==> config.mk <==
export PLATFORM = asap7
export DESIGN_NAME = fetch_stage
export DESIGN_NICKNAME = d
export VERILOG_FILES = /design/src/rtl/mips_pkg.sv /design/src/rtl/fetch_stage_next_pc_sel.sv /design/src/rtl/fetch_stage.sv
export SDC_FILE = /design/constraint.sdc
export NUM_CORES = 1
export LEC_CHECK = 0
export BUFFER_PORTS_ARGS = -buffer_cell BUFx4_ASAP7_75t_R
export CELL_PAD_IN_SITES_DETAIL_PLACEMENT = 1
export CELL_PAD_IN_SITES_GLOBAL_PLACEMENT = 2
export CORE_AREA = 1 1 20 18.3
export CORNER = WC
export DETAILED_ROUTE_END_ITERATION = 10
export DIE_AREA = 0 0 21 19.3
export HOLD_SLACK_MARGIN = 8.0
export PLACE_DENSITY = 0.87
export SKIP_LAST_GASP = 1
export SLEW_MARGIN = 10
export SYNTH_ARGS = -nofsm -noshare
export SYNTH_HDL_FRONTEND = slang
export SYNTH_SLANG_ARGS = --single-unit
==> constraint.sdc <==
# times in ps, capacitances in fF
create_clock -name clk -period 1440 [get_ports clk]
set_input_delay 216 -clock clk [delete_from_list [all_inputs] [get_ports clk]]
set_output_delay 216 -clock clk [all_outputs]
set_load 2 [all_outputs]
==> src/rtl/mips_pkg.sv <==
// Shared MIPS definitions: instruction field ranges, NOP encoding and the
// fetch-stage state type.
package mips_pkg;

  localparam int unsigned RS_MSB       = 25;
  localparam int unsigned RS_LSB       = 21;
  localparam int unsigned RT_MSB       = 20;
  localparam int unsigned RT_LSB       = 16;
  localparam int unsigned IMM16_MSB    = 15;
  localparam int unsigned IMM16_LSB    = 0;
  localparam int unsigned TARGET26_MSB = 25;
  localparam int unsigned TARGET26_LSB = 0;

  localparam logic [31:0] NOP_INSTR = 32'h0000_0000;

  typedef enum logic {
    BOOT = 1'b0,
    RUN  = 1'b1
  } fetch_state_e;

  function automatic logic [4:0] rs_field(input logic [31:0] instr);
    return instr[RS_MSB:RS_LSB];
  endfunction

  function automatic logic [4:0] rt_field(input logic [31:0] instr);
    return instr[RT_MSB:RT_LSB];
  endfunction

  function automatic logic [15:0] imm16_field(input logic [31:0] instr);
    return instr[IMM16_MSB:IMM16_LSB];
  endfunction

  function automatic logic [25:0] target26_field(input logic [31:0] instr);
    return instr[TARGET26_MSB:TARGET26_LSB];
  endfunction

endpackage

==> src/rtl/fetch_stage_next_pc_sel.sv <==
// Next-PC priority mux: jr/jalr over j/jal over taken branch over sequential.
module next_pc_sel
  import mips_pkg::*;
(
  input  logic        jump_reg_i,
  input  logic        jump_target_i,
  input  logic        jump_branch_i,
  input  logic [31:0] instr_i,
  input  logic [31:0] pc_id_i,
  input  logic [31:0] rs_data_i,
  input  logic [31:0] fetch_pc_i,
  output logic [31:0] next_pc_o
);

  logic [15:0] imm;
  logic [31:0] br_off;
  logic [31:0] jmp_tgt;
  logic        unused_opcode;

  assign imm           = imm16_field(instr_i);
  assign br_off        = {{14{imm[15]}}, imm, 2'b00};
  assign jmp_tgt       = {pc_id_i[31:28], target26_field(instr_i), 2'b00};
  assign unused_opcode = ^instr_i[31:26];

  always_comb begin
    next_pc_o = fetch_pc_i + 32'd4;
    if (jump_reg_i) begin
      next_pc_o = rs_data_i;
    end else if (jump_target_i) begin
      next_pc_o = jmp_tgt;
    end else if (jump_branch_i) begin
      next_pc_o = pc_id_i + 32'd4 + br_off;
    end
  end

endmodule

==> src/rtl/fetch_stage.sv <==
// MIPS instruction-fetch stage: PC register, next-PC selection, synchronous
// ROM addressing and debug event counters.
module fetch_stage #(
  parameter logic [31:0] RESET_PC  = 32'h0000_0000,
  parameter int unsigned IMEM_AW   = 10,
  parameter logic [31:0] NOP_INSTR = mips_pkg::NOP_INSTR,
  parameter int unsigned CNT_W     = 16
) (
  input  logic               clk,
  input  logic               rst,
  input  logic               en,
  input  logic               JumpBranch,
  input  logic               JumpTarget,
  input  logic               JumpReg,
  input  logic [31:0]        instr_in,
  input  logic [31:0]        pc_in,
  input  logic [31:0]        RsData,
  output logic [IMEM_AW-1:0] imem_addr,
  input  logic [31:0]        imem_rdata,
  output logic [31:0]        pc_out,
  output logic [31:0]        instr_out,
  output logic [CNT_W-1:0]   fetch_cnt,
  output logic [CNT_W-1:0]   redirect_cnt
);

  import mips_pkg::*;

  fetch_state_e     state_q;
  logic [31:0]      fetch_pc_q, fetch_pc_d, next_pc;
  logic [CNT_W-1:0] fetch_cnt_q, redirect_cnt_q;
  logic             advance;
  logic             redirect;

  next_pc_sel u_next_pc_sel (
    .jump_reg_i    (JumpReg),
    .jump_target_i (JumpTarget),
    .jump_branch_i (JumpBranch),
    .instr_i       (instr_in),
    .pc_id_i       (pc_in),
    .rs_data_i     (RsData),
    .fetch_pc_i    (fetch_pc_q),
    .next_pc_o     (next_pc)
  );

  assign advance  = (state_q == RUN) && en;
  assign redirect = JumpReg | JumpTarget | JumpBranch;

  always_comb begin
    fetch_pc_d = fetch_pc_q;
    if (advance) begin
      fetch_pc_d = next_pc;
    end
  end

  // The ROM is addressed with the PC that will be current next cycle, so its
  // one-cycle latency lines data up with pc_out; a stall re-reads the same word.
  always_comb begin
    if (state_q == BOOT) begin
      imem_addr = RESET_PC[IMEM_AW+1:2];
    end else begin
      imem_addr = fetch_pc_d[IMEM_AW+1:2];
    end
  end

  always_ff @(posedge clk) begin
    if (!rst) begin
      state_q        <= BOOT;
      fetch_pc_q     <= RESET_PC;
      fetch_cnt_q    <= '0;
      redirect_cnt_q <= '0;
    end else begin
      case (state_q)
        BOOT: state_q <= RUN;
        RUN: begin
          if (en) begin
            fetch_pc_q  <= fetch_pc_d;
            fetch_cnt_q <= fetch_cnt_q + CNT_W'(1);
            if (redirect) begin
              redirect_cnt_q <= redirect_cnt_q + CNT_W'(1);
            end
          end
        end
        default: state_q <= BOOT;
      endcase
    end
  end

  assign instr_out    = (state_q == RUN) ? imem_rdata : NOP_INSTR;
  assign pc_out       = (state_q == RUN) ? fetch_pc_q : RESET_PC;
  assign fetch_cnt    = fetch_cnt_q;
  assign redirect_cnt = redirect_cnt_q;

endmodule

==> results.txt, run 1 <==
- Status: completed
- For the worst flop-to-flop path, the logic depth is 9.
* Overall track demand over capacity in global routing: 9.42%
* Largest cells by area after synthesis: DFFHQNx1_ASAP7_75t_R 16%, XNOR2x2_ASAP7_75t_R 8.4%, AND2x2_ASAP7_75t_R 6.9%
- Maximum number of pins on one net before global-route repair: 59
- Sequential-to-total area share from yosys stat: 16.4%
- Once the clock tree was built, the setup fixing pass inserted 0 buffers.
- In this run, synthesis produced a sequential element count of 65.
- Dominant synthesized flop cell: DFFHQNx1_ASAP7_75t_R
- In this run the critical register-to-register path is captured at fetch_cnt[15].
- The initial utilization of the core area, before any placement, comes to 35.7%.
- Headroom to the max-slew limit came out at 24.9%.
- In this run the horizontal extent of the chip is 21 µm.
- Power Internal: 0.0988 mW
- For the final routed database, the setup TNS stands at 0 ps.
- For hold timing, the worst endpoint is fetch_pc_q[19].
- Final core utilization: 43.0%
- Clock-pin slew was measured on the worst setup and hold paths at 34 ps.
* Insertion delay of the later-clocked pin in the worst-skew pair: 92 ps
- Max Clock Freq: 1.02 GHz
* Die Footprint: 405 µm²
* Net Switching: 0.0479 mW
* DRT M2 WL: 1380 µm
* DP Wirelength: 2640 µm
* Routed WL per cell: 2.47 µm
- Clock H-tree levels: 3
- In this run, the number of DRC markers left after iteration 0 of detailed routing was 217.
* CTS sink count: 65
- The synthesized design devotes to its leading area cell type 16.4% of total area.
- The worst setup path is launched from a register.
* Worst hold start: fetch_pc_q[19]
* FFs w/ async S/R, synth: 0%
- After global routing the overflow that remains totals 0.
- Tmin final: 984 ps
* Clk network pwr share: 25.7%
- Before antenna repair, the detailed router went through 4 iterations.
- The design draws 0.149 mW.
- Setup slack on the worst reg-to-reg path comes out at 541 ps.
* Per-cell via count in the routed design: 7.58
- Data on the critical path is required at its endpoint by 1224 ps.
- Inserted Clock Buffers: 9
- The first global-routing pass estimated 4870 µm of wire.
* Ys Warns: 1
- Share of cells above drive strength 1: 48.1%
* Vias in the first global route: 9371
- The repair_antennas step left the layout with diodes totalling 0.
- Type of destination of the critical path: output pin
* Combinational fraction of design power: 42.5%
- Counting instances, the worst hold path has a depth of 1.
- DFFHQNx1_ASAP7_75t_R takes more of the synthesized area than any other cell.
- DR DRC count: 0
* Kind of critical path: register to output pin
* Number of placement rows: 63
* M3 layer wire length in the routed design: 1410 µm
- The number of endpoints with negative hold slack in the final report was 0.
* Number of gates resized after CTS: 0
* Hold/Removal Path Class: register to register
- The count of nets left with antenna violations once routing finished came out at 0.
- CTS tree: built
- The highest layer touched by signal routing is M5.
- Placer's final routability congestion estimate: 0.581
* Master cell of the clock root buffer: BUFx4_ASAP7_75t_R
- Of the total power, the share spent switching nets is 32.2%.
* Synthesized area per cell: 0.112 µm²
- Placeable core area: 322 µm²
* Ratio of final minimum period to clock period: 68.3%
- For this design the static power due to leakage is 1890 nW.
- Timing analysis after detailed placement gives a worst setup slack of 489 ps.
* Endpoints failing setup: 0
* Total wire length: 3260 µm
- The final number of max-transition violations is 0.
- During placement, the flow inserted port buffers numbering 233.
* Vert. Die Dim: 19.3 µm
- After technology mapping, the gate count stands at 1026.
- In this run the worst path has a maximum fanout of 43.
- Count of hold-fix buffers inserted at cts: 0
* Pwr per Cell Area: 1070 mW/mm²
- Max IR drop VDD: 0.460 mV
* Worst Skew: 6.91 ps
- Sequential Power Share: 31.8%
- The routed design uses 328 µm of M4 wire.
- Once routing completed, OpenROAD measured the worst setup slack at 456 ps.
- After synthesis, the netlist uses 42 different library cells.
- Max-cap violations in this run came to 0.
- DR vias: 9995
* Setup repair after global routing missed its margin: no
- 240 I/O pins were placed.
* Nets: 1323
* Summed instance area of the synthesized netlist: 115 µm²
- Maximum root-to-sink buffer count: 2
* Layout fillers: 2164
- The worst register-to-register path begins at state_q.
- Transition time at the pin with the least slew margin: 240 ps
* Syn_nets: 1161
- Endpoint arrival time on the critical path: 768 ps
* Area overhead of the layout relative to synthesis: 20.3%
-- worst max path at each step --
stage                      from           end  depth (start not counted)
floorplan              pc_in[3]  imem_addr[9]                         10
global placement    instr_in[1]  imem_addr[9]                         11
detailed placement  instr_in[1]  imem_addr[9]                         11
CTS                     state_q  imem_addr[9]                          7
global route            state_q  imem_addr[9]                          7
finish                  state_q  imem_addr[9]                          7
-- worst max-delay path, stage by stage (launching register included) --
cell,delay (ps)
DFFHQNx3_ASAP7_75t_R,203
INVx2_ASAP7_75t_R,135
NAND2x1_ASAP7_75t_R,50
BUFx3_ASAP7_75t_R,109
AO21x1_ASAP7_75t_R,51
OA22x2_ASAP7_75t_R,38
NOR2x1_ASAP7_75t_R,20
BUFx4_ASAP7_75t_R,58
-- kinds of logic (layout without fill, tap and decap cells) --
group | after synthesis | count (layout) | share of synthesized area (%)
AOI/OAI and AO/OA | 260 | 260 | 27.0
xor gates and xnor gates | 86 | 86 | 12.0
adders and majority gates | 6 | 6 | 0.747
buffers and inverters | 174 | 341 | 9.11
DFF | 65 | 65 | 16.4
and+or+nand+nor | 435 | 435 | 34.7
-- cells in the mapped netlist (all sizes together) (24+ instances only) --
cell type and number:
XNOR2 64, AND3 59, NAND2 60, OA211 49, OA21 41, DFFHQN 65
INV 88, OR4 24, BUF 86, AND2 91, AO21 57, OAI21 29
OR3 63, NOR2 68, OR2 27
-- stage by stage --
step                      instance area (µm²)  instances  hold WS, ps
after CTS                                 139       1319         91.6
after detailed placement                  136       1303         91.7
after floorplan                           115       1026         85.3
after global placement                    136       1303         90.5
final                                     139       1319         92.1
after global routing                      139       1319         97.3
-- per-layer routing --
layer | vias to the layer above | GRT usage [%]
M1 | 3901 | -
M5 | 0 | 2.79
M7 | - | 0
M6 | 0 | 0
M2 | 5383 | 23.3
M3 | 579 | 17.2
M4 | 132 | 2.87
-- power groups by stage --
stage          clock [mW]  sequential, mW  combinational (mW)
2_1_floorplan           0          0.0476              0.0479
3_3_place_gp            0          0.0488              0.0630
3_5_place_dp            0          0.0489              0.0633
4_1_cts            0.0386          0.0472              0.0635
5_1_grt            0.0398          0.0474              0.0661
6_report           0.0382          0.0472              0.0632
-- sequential cells by signal (all words and copies together) (netlist names) --
register	count
redirect_cnt	16
state_q	1
fetch_pc_q	32
fetch_cnt	16
-- layout by cell type, fill, tap and decap left out, types with 4 or more instances in the layout --
cell type,instances
XNOR2x2_ASAP7_75t_R,60
DFFHQNx1_ASAP7_75t_R,64
NOR3x1_ASAP7_75t_R,9
AO21x1_ASAP7_75t_R,57
XOR2x2_ASAP7_75t_R,22
XNOR2x1_ASAP7_75t_R,4
OR3x1_ASAP7_75t_R,62
OR4x1_ASAP7_75t_R,24
OR5x1_ASAP7_75t_R,6
AND4x1_ASAP7_75t_R,21
AND2x2_ASAP7_75t_R,91
BUFx4_ASAP7_75t_R,242
AO221x1_ASAP7_75t_R,11
OAI21x1_ASAP7_75t_R,29
OAI22x1_ASAP7_75t_R,7
AND5x1_ASAP7_75t_R,6
MAJx2_ASAP7_75t_R,5
OA31x2_ASAP7_75t_R,6
AO22x1_ASAP7_75t_R,8
AOI211x1_ASAP7_75t_R,15
OA211x2_ASAP7_75t_R,49
AND3x1_ASAP7_75t_R,59
OA21x2_ASAP7_75t_R,41
BUFx2_ASAP7_75t_R,4
NOR2x1_ASAP7_75t_R,68
OA22x2_ASAP7_75t_R,8
INVx1_ASAP7_75t_R,87
AOI21x1_ASAP7_75t_R,7
OR2x2_ASAP7_75t_R,27
AO32x1_ASAP7_75t_R,11
NAND2x1_ASAP7_75t_R,60
-- area by class of cell --
cell class,instances,area (µm²),area share (%)
Multi-Input combinational cell,787,85.8,61.9
Timing Repair Buffer,237,24.1,17.4
Clock inverter,4,0.350,0.252
Inverter,88,3.86,2.79
Clock buffer,12,1.87,1.35
Tap cell,126,3.67,2.65
Sequential cell,65,19.0,13.7
Power figures use the tool's default switching activity.
==> run 2, diff against run 1 <==
CORE_AREA = 1 1 21.8 19.9   (was 1 1 20 18.3)
DIE_AREA = 0 0 22.8 20.9   (was 0 0 21 19.3)
PLACE_DENSITY = 0.77   (was 0.87)
clock period = 890 ps   (was 1440 ps; I/O delays follow)
==> run 2 against run 1 <==
Effect of this change:
- sequential share of layout area decreased by 0.052 points
- hold slack improved by 2.2 ps
- count of clock-buffer cells in the layout rose by 2
- via count hardly changed
- worst setup slack worse by 340 ps
- global-route usage decreased by 0.77 points
- critical path type is now input port to output pin
- largest cell class unchanged
==> results.txt, run 2 (synthesis gave the netlist of run 1 again) <==
* Maximum root-to-sink buffer count: 2
* Multi-input combinational cell area: 85.8 µm²
- Per report_power, the clock group accounts for 25.2% of the total.
* Setup repair after global routing missed its margin: no
- Once the clock tree was built, the resizer swapped 0 gates to a different size.
* Placer's final routability congestion estimate: 0.584
- Detailed placement finished with a half-perimeter wire length of 2840 µm.
- For this design the total switching power over the nets is 0.0763 mW.
* Worst hold slack across all endpoints: 94.4 ps
- Endpoint arrival time on the critical path: 645 ps
- Initial core utilization: 29.8%
- The repair_antennas step left the layout with diodes totalling 0.
- The register with the most flip-flops in the final layout is fetch_pc_q.
- Highest routed layer: M5
* Pwr per Cell Area: 1710 mW/mm²
- After layout, the worst path uses 87.4% of the clock period.
* Kind of critical path: input port to output pin
* Worst setup SP type: input port
- Sequential Power Share: 31.7%
- For the pin with the worst max-slew slack, the measured transition is 226 ps.
- In this run the tool buffered the top-level ports with 233 buffer cells.
- Placeable core area: 386 µm²
- Number of maximum-capacitance violations: 0
* Headroom to the max-slew limit: 29.3%
- DR vias: 10000
- Worst Skew: 6.32 ps
- Setup violations remaining at the end of the flow were counted as 0.
* Antenna-violating nets left: 0
- Overall track demand over capacity in global routing: 8.65%
- Maximum fanout along the worst path: 6
* Area overhead of the layout relative to synthesis: 20.7%
- The internal power of the cells totals 0.160 mW.
- Length of routed M4 wiring: 281 µm
* Worst setup slack for register-to-register paths: 238 ps
- Vert. Die Dim: 20.9 µm
- Counting I/O delays and the setup requirement, the final critical path takes 778 ps.
- The worst-case IR drop observed on VDD is 0.996 mV.
- The flow ran to the end, and the final reports show no timing, DRC or antenna violations.
* Total chip power: 0.238 mW
* Type of destination of the critical path: output pin
- Counting the fill cells in the layout gives 2396.
* Share of cells above drive strength 1: 48.3%
* CTS sink count: 65
- The detailed router put a total of 1580 µm of wire on M2.
- Inserted Clock Buffers: 9
- Setup_tns: 0 ps
- DR DRC count: 0
- The pre-antenna-repair detailed-routing pass consisted of 4 iterations.
- Total wire length: 3510 µm
- Routed WL per cell: 2.63 µm
- Ports placed on the boundary: 240
- Combinational fraction of design power: 43.1%
- Sequential standard cell area: 19.0 µm²
- The top cell types in the final layout, fill and taps aside, are 242 x BUFx4_ASAP7_75t_R, 91 x AND2x2_ASAP7_75t_R, 86 x INVx1_ASAP7_75t_R, 68 x NOR2x1_ASAP7_75t_R, 64 x DFFHQNx1_ASAP7_75t_R.
- Wire segments on M3 add up to 1460 µm in the final route.
- Global-route wire length before repair: 5240 µm
- Global routing finished with a remaining overflow of 0.
* Count of routing violations after the opening detailed-route iteration: 210
- After clock tree synthesis, the flow added hold-fix buffers numbering 0.
- Hold/Removal Path Class: register to register
- Timing would allow up to 1.29 GHz.
- The tree is rooted in a BUFx4_ASAP7_75t_R.
- CTS tree: built
* Die Width: 22.8 µm
- STA puts the critical path data required time at 757 ps.
- Clock-pin slew on the worst setup and hold paths: 33 ps
* Vias in the first global route: 9336
- Clock H-tree levels: 3
* Die Footprint: 477 µm²
- For this run, the post-layout net count is 1326.
* Flip-flop count of the largest register, all copies and words added: 32
- Entering global routing, the biggest net connects 59 pins.
- Number of pins exceeding their max-slew limit in the final report: 0
- Number of placement rows: 69
- Insertion delay of the later-clocked pin in the worst-skew pair: 94 ps
- Leaving out fill and tap cells, the most frequent cell in the layout is BUFx4_ASAP7_75t_R.
- The number of endpoints with negative hold slack in the final report came to 0.
- Post CTS Setup Buffer Count: 0
- Switching portion of total power: 32.1%
- Per-cell via count in the routed design: 7.50
- The analysis attributes to cell leakage a power of 1900 nW.
==> run 2: cell count changes in the layout (fill, tap and decap cells not counted), sizes merged <==
cell,previous run,this run
INV,92,90
BUF,249,254
==> run 2: layout make-up <==
class	instances	share of cell area, %
tap	138	2.89
sequential	65	13.6
clock buffer	14	1.44
clock inverter	2	0.105
inverter	88	2.79
multi-input combinational	787	61.7
timing repair buffer	240	17.5
==> run 2: per-stage QoR <==
step	std cells	utilization [%]	area (µm²)	worst slack (ps)
finish	1334	36.0	139	112
global route	1334	36.0	139	87.2
CTS	1334	36.0	139	109
detailed placement	1318	35.5	137	111
global placement	1318	35.5	137	113
floorplan	1026	-	115	201
==> run 2: power by group through the flow <==
stage               Sequential, mW  Clock, mW  Combinational, mW
floorplan                   0.0769          0             0.0767
global placement            0.0780          0              0.103
detailed placement          0.0781          0              0.103
CTS                         0.0754     0.0611              0.103
global route                0.0757     0.0633              0.108
finish                      0.0755     0.0599              0.103
==> run 2: path summary, 6_finish.rpt <==
check | startpoint | to | depth (start not counted)
worst max-delay path | instr_in[1] | imem_addr[9] | 11
worst min-delay path | fetch_pc_q[19] | fetch_pc_q[19] | 1
worst max register to register | fetch_pc_q[4] | fetch_pc_q[28] | 8
worst min register to register | fetch_pc_q[19] | fetch_pc_q[19] | 1
==> run 2: routing by layer <==
metal  global-route usage (%)  up-vias
M1                          -     3907
M2                       21.7     5450
M3                       15.0      502
M4                       2.76      141
M5                       2.92        0
M6                          0        0
M7                          0        -
==> run 2: worst max-delay path, stage by stage <==
cell and delay, ps:
BUFx4_ASAP7_75t_R 40, XOR2x2_ASAP7_75t_R 46, OA21x2_ASAP7_75t_R 32, FAx1_ASAP7_75t_R 73, NOR3x1_ASAP7_75t_R 53, OA211x2_ASAP7_75t_R 72
OA21x2_ASAP7_75t_R 45, OA31x2_ASAP7_75t_R 37, OA22x2_ASAP7_75t_R 47, NOR2x1_ASAP7_75t_R 16, BUFx4_ASAP7_75t_R 46
==> run 3, diff against run 2 <==
CORE_AREA = 1 1 19.8 21.9   (was 1 1 21.8 19.9)
DIE_AREA = 0 0 20.8 22.9   (was 0 0 22.8 20.9)
==> run 3 against run 2 <==
Effect of this change:
- non-clock buffer count is 2 higher
- sequential cell count stayed put
- sequential power hardly changed
- register-to-register slack worse by 8 ps
- die area hardly changed
- largest cell class unchanged
- largest power group unchanged
- highest routed layer unchanged
==> results.txt, run 3 (synthesis gave the netlist of run 1 again) <==
- Pwr per Cell Area: 1780 mW/mm²
- Number of pins exceeding their max-slew limit in the final report: 0
- Worst setup SP type: input port
- In this run the standard cell core region covers 390 µm².
- Measured against its own limit, the worst slew margin works out to 27.7%.
- Nets: 1328
- The detailed router finished its first iteration with 256 violations.
- The worst register-to-register path ends at fetch_pc_q[28].
- Across all layers, the routed design uses 9848 vias.
- Path depth of the worst reg2reg path: 8
* Placer's final routability congestion estimate: 0.580
- Worst reg2reg path startpoint: fetch_pc_q[3]
- The via count of the first global-routing pass was 9324.
* Port buffer count: 233
- Post CTS Setup Buffer Count: 0
- For the worst setup path, the data arrival time is 644 ps.
- The register with the most flip-flops in the layout has 32 of them.
- In the post-route analysis, the smallest setup slack over all paths is 113 ps.
- Measured along the x axis, the die boundary spans 20.8 µm.
* Number of optimization iterations in the first detailed-route pass: 4
- After detailed routing, the M3 layer carries 1570 µm of wire.
- Entering global routing, the biggest net connects 59 pins.
- Hold/Removal Path Class: register to register
* Leakage power total: 1910 nW
* Clock-pin slew on the worst setup and hold paths: 38 ps
* Worst hold path endpoint: fetch_pc_q[19]
- After detailed routing, the wire length on M2 is 1470 µm.
* CTS tree: built
- Die Footprint: 476 µm²
- Ratio of final minimum period to clock period: 87.3%
- After detailed routing, the number of vias per cell comes to 7.28.
* Critical path data required time: 757 ps
- After clock tree synthesis, the repair step resized 0 gates.
* Tmin final: 777 ps
- Length of routed M4 wiring: 233 µm
- Worst setup slack for register-to-register paths: 229 ps
- Prior to clock tree synthesis, the placed netlist has a worst setup slack of 110 ps.
- Worst hold start: fetch_pc_q[19]
- Counting flops per register, the top entry is fetch_pc_q.
* Count of hold-fix buffers inserted at cts: 0
- DP Wirelength: 2770 µm
- Max IR drop VDD: 1.05 mV
* Initial core utilization: 29.6%
- Clock latency on the worst-skew pair, taken at its later pin, is 94 ps.
- Hold violation count in the final report: 0
- Counting instances, the worst hold path has a depth of 1.
- After detailed routing, the average wire length per cell comes to 2.53 µm.
- Inserted Clock Buffers: 9
* DR DRC count: 0
- Share of cells above drive strength 1: 48.4%
- Overall track demand over capacity in global routing: 8.32%
- Number of diodes: 0
- Endpoints failing setup: 0
- The count of nets left with antenna violations once routing finished came out at 0.
- Setup repair after global routing missed its margin: no
- The library cells used most frequently in the layout, excluding fill and tap cells, are 242 x BUFx4_ASAP7_75t_R, 91 x AND2x2_ASAP7_75t_R, 86 x INVx1_ASAP7_75t_R, 68 x NOR2x1_ASAP7_75t_R, 64 x DFFHQNx1_ASAP7_75t_R.
- Type of destination of the critical path: output pin
* Master cell of the clock root buffer: BUFx4_ASAP7_75t_R
* Global-route wire length before repair: 5060 µm
- After global routing the overflow that remains totals 0.
- Most frequent standard cell in the layout excluding fill and tap cells: BUFx4_ASAP7_75t_R
- Area overhead of the layout relative to synthesis: 21.7%
* Transition time at the pin with the least slew margin: 231 ps
* Status: completed
- Counting every sink on the clock net gives 65.
- Number of maximum-capacitance violations: 0
- Total wire length: 3420 µm
- Maximum root-to-sink buffer count: 2
- The initialized floorplan defines 77 standard-cell rows.
* Kind of critical path: input port to output pin
- Ports placed on the boundary: 240
- In this run the worst path has a maximum fanout of 6.
- Clock H-tree levels: 3
* Layout fillers: 2440
- Worst Skew: 7.03 ps
- Max Clock Freq: 1.29 GHz
* Vert. Die Dim: 22.9 µm
- After routing, the total negative slack on setup checks comes to 0 ps.
==> run 3: cell types whose count changed in the layout (fill, tap and decap cells not counted) <==
cell,delta
BUFx2_ASAP7_75t_R,+3
BUFx10_ASAP7_75t_R,-2
BUFx24_ASAP7_75t_R,+2
BUFx3_ASAP7_75t_R,-2
BUFx4f_ASAP7_75t_R,-2
INVx6_ASAP7_75t_R,+2
BUFx5_ASAP7_75t_R,+1
INVx3_ASAP7_75t_R,-1
INVx5_ASAP7_75t_R,+1
==> run 3: power by group <==
part           internal (mW)  total [mW]  leakage, nW  switching [mW]
logic                 0.0544       0.102         1690          0.0462
registers             0.0710      0.0756          172         0.00444
clock network         0.0430      0.0723         51.6          0.0293
==> run 3: how the worst max path moves through the flow <==
stage,startpoint,endpoint,slack [ps],depth (start not counted)
floorplan,pc_in[3],imem_addr[9],201,10
global placement,instr_in[1],imem_addr[9],113,11
detailed placement,instr_in[1],imem_addr[9],110,11
CTS,instr_in[1],imem_addr[9],109,11
global route,instr_in[1],imem_addr[9],99,11
finish,instr_in[1],imem_addr[9],113,11
==> run 3: routing by layer <==
metal  up-vias  GRT usage [%]  share of wire [%]
M7           -              0                  0
M5           0           2.53                4.0
M3         471           16.3                 46
M4         128           1.70                6.8
M6           0              0                  0
M1        3911              -                  -
M2        5338           19.9                 43
==> run 3: final cells by class <==
class                           count  area, µm²  area share (%)
Inverter                           88       3.88            2.77
Multi-Input combinational cell    787       85.8            61.2
Sequential cell                    65       19.0            13.5
Clock inverter                      4      0.408           0.291
Clock buffer                       12       2.23            1.59
Tap cell                          154       4.49            3.20
Timing Repair Buffer              242       24.5            17.5
==> run 3: critical path, cell delays in order <==
cell,delay [ps]
BUFx4_ASAP7_75t_R,40
XOR2x2_ASAP7_75t_R,45
OA21x2_ASAP7_75t_R,32
FAx1_ASAP7_75t_R,75
NOR3x1_ASAP7_75t_R,54
OA211x2_ASAP7_75t_R,73
OA21x2_ASAP7_75t_R,45
OA31x2_ASAP7_75t_R,37
OA22x2_ASAP7_75t_R,46
NOR2x1_ASAP7_75t_R,16
BUFx4_ASAP7_75t_R,45
==> run 3: stage by stage <==
stage	hold slack (ps)	total power [mW]	instance area, µm²	std cells	utilization [%]
after detailed placement	92.6	0.181	138	1336	35.3
after global placement	90.7	0.180	138	1336	35.3
final	91.6	0.250	140	1352	36.0
after global routing	95.4	0.258	140	1352	36.0
after CTS	92.4	0.252	140	1352	36.0
after floorplan	85.3	0.154	115	1026	-
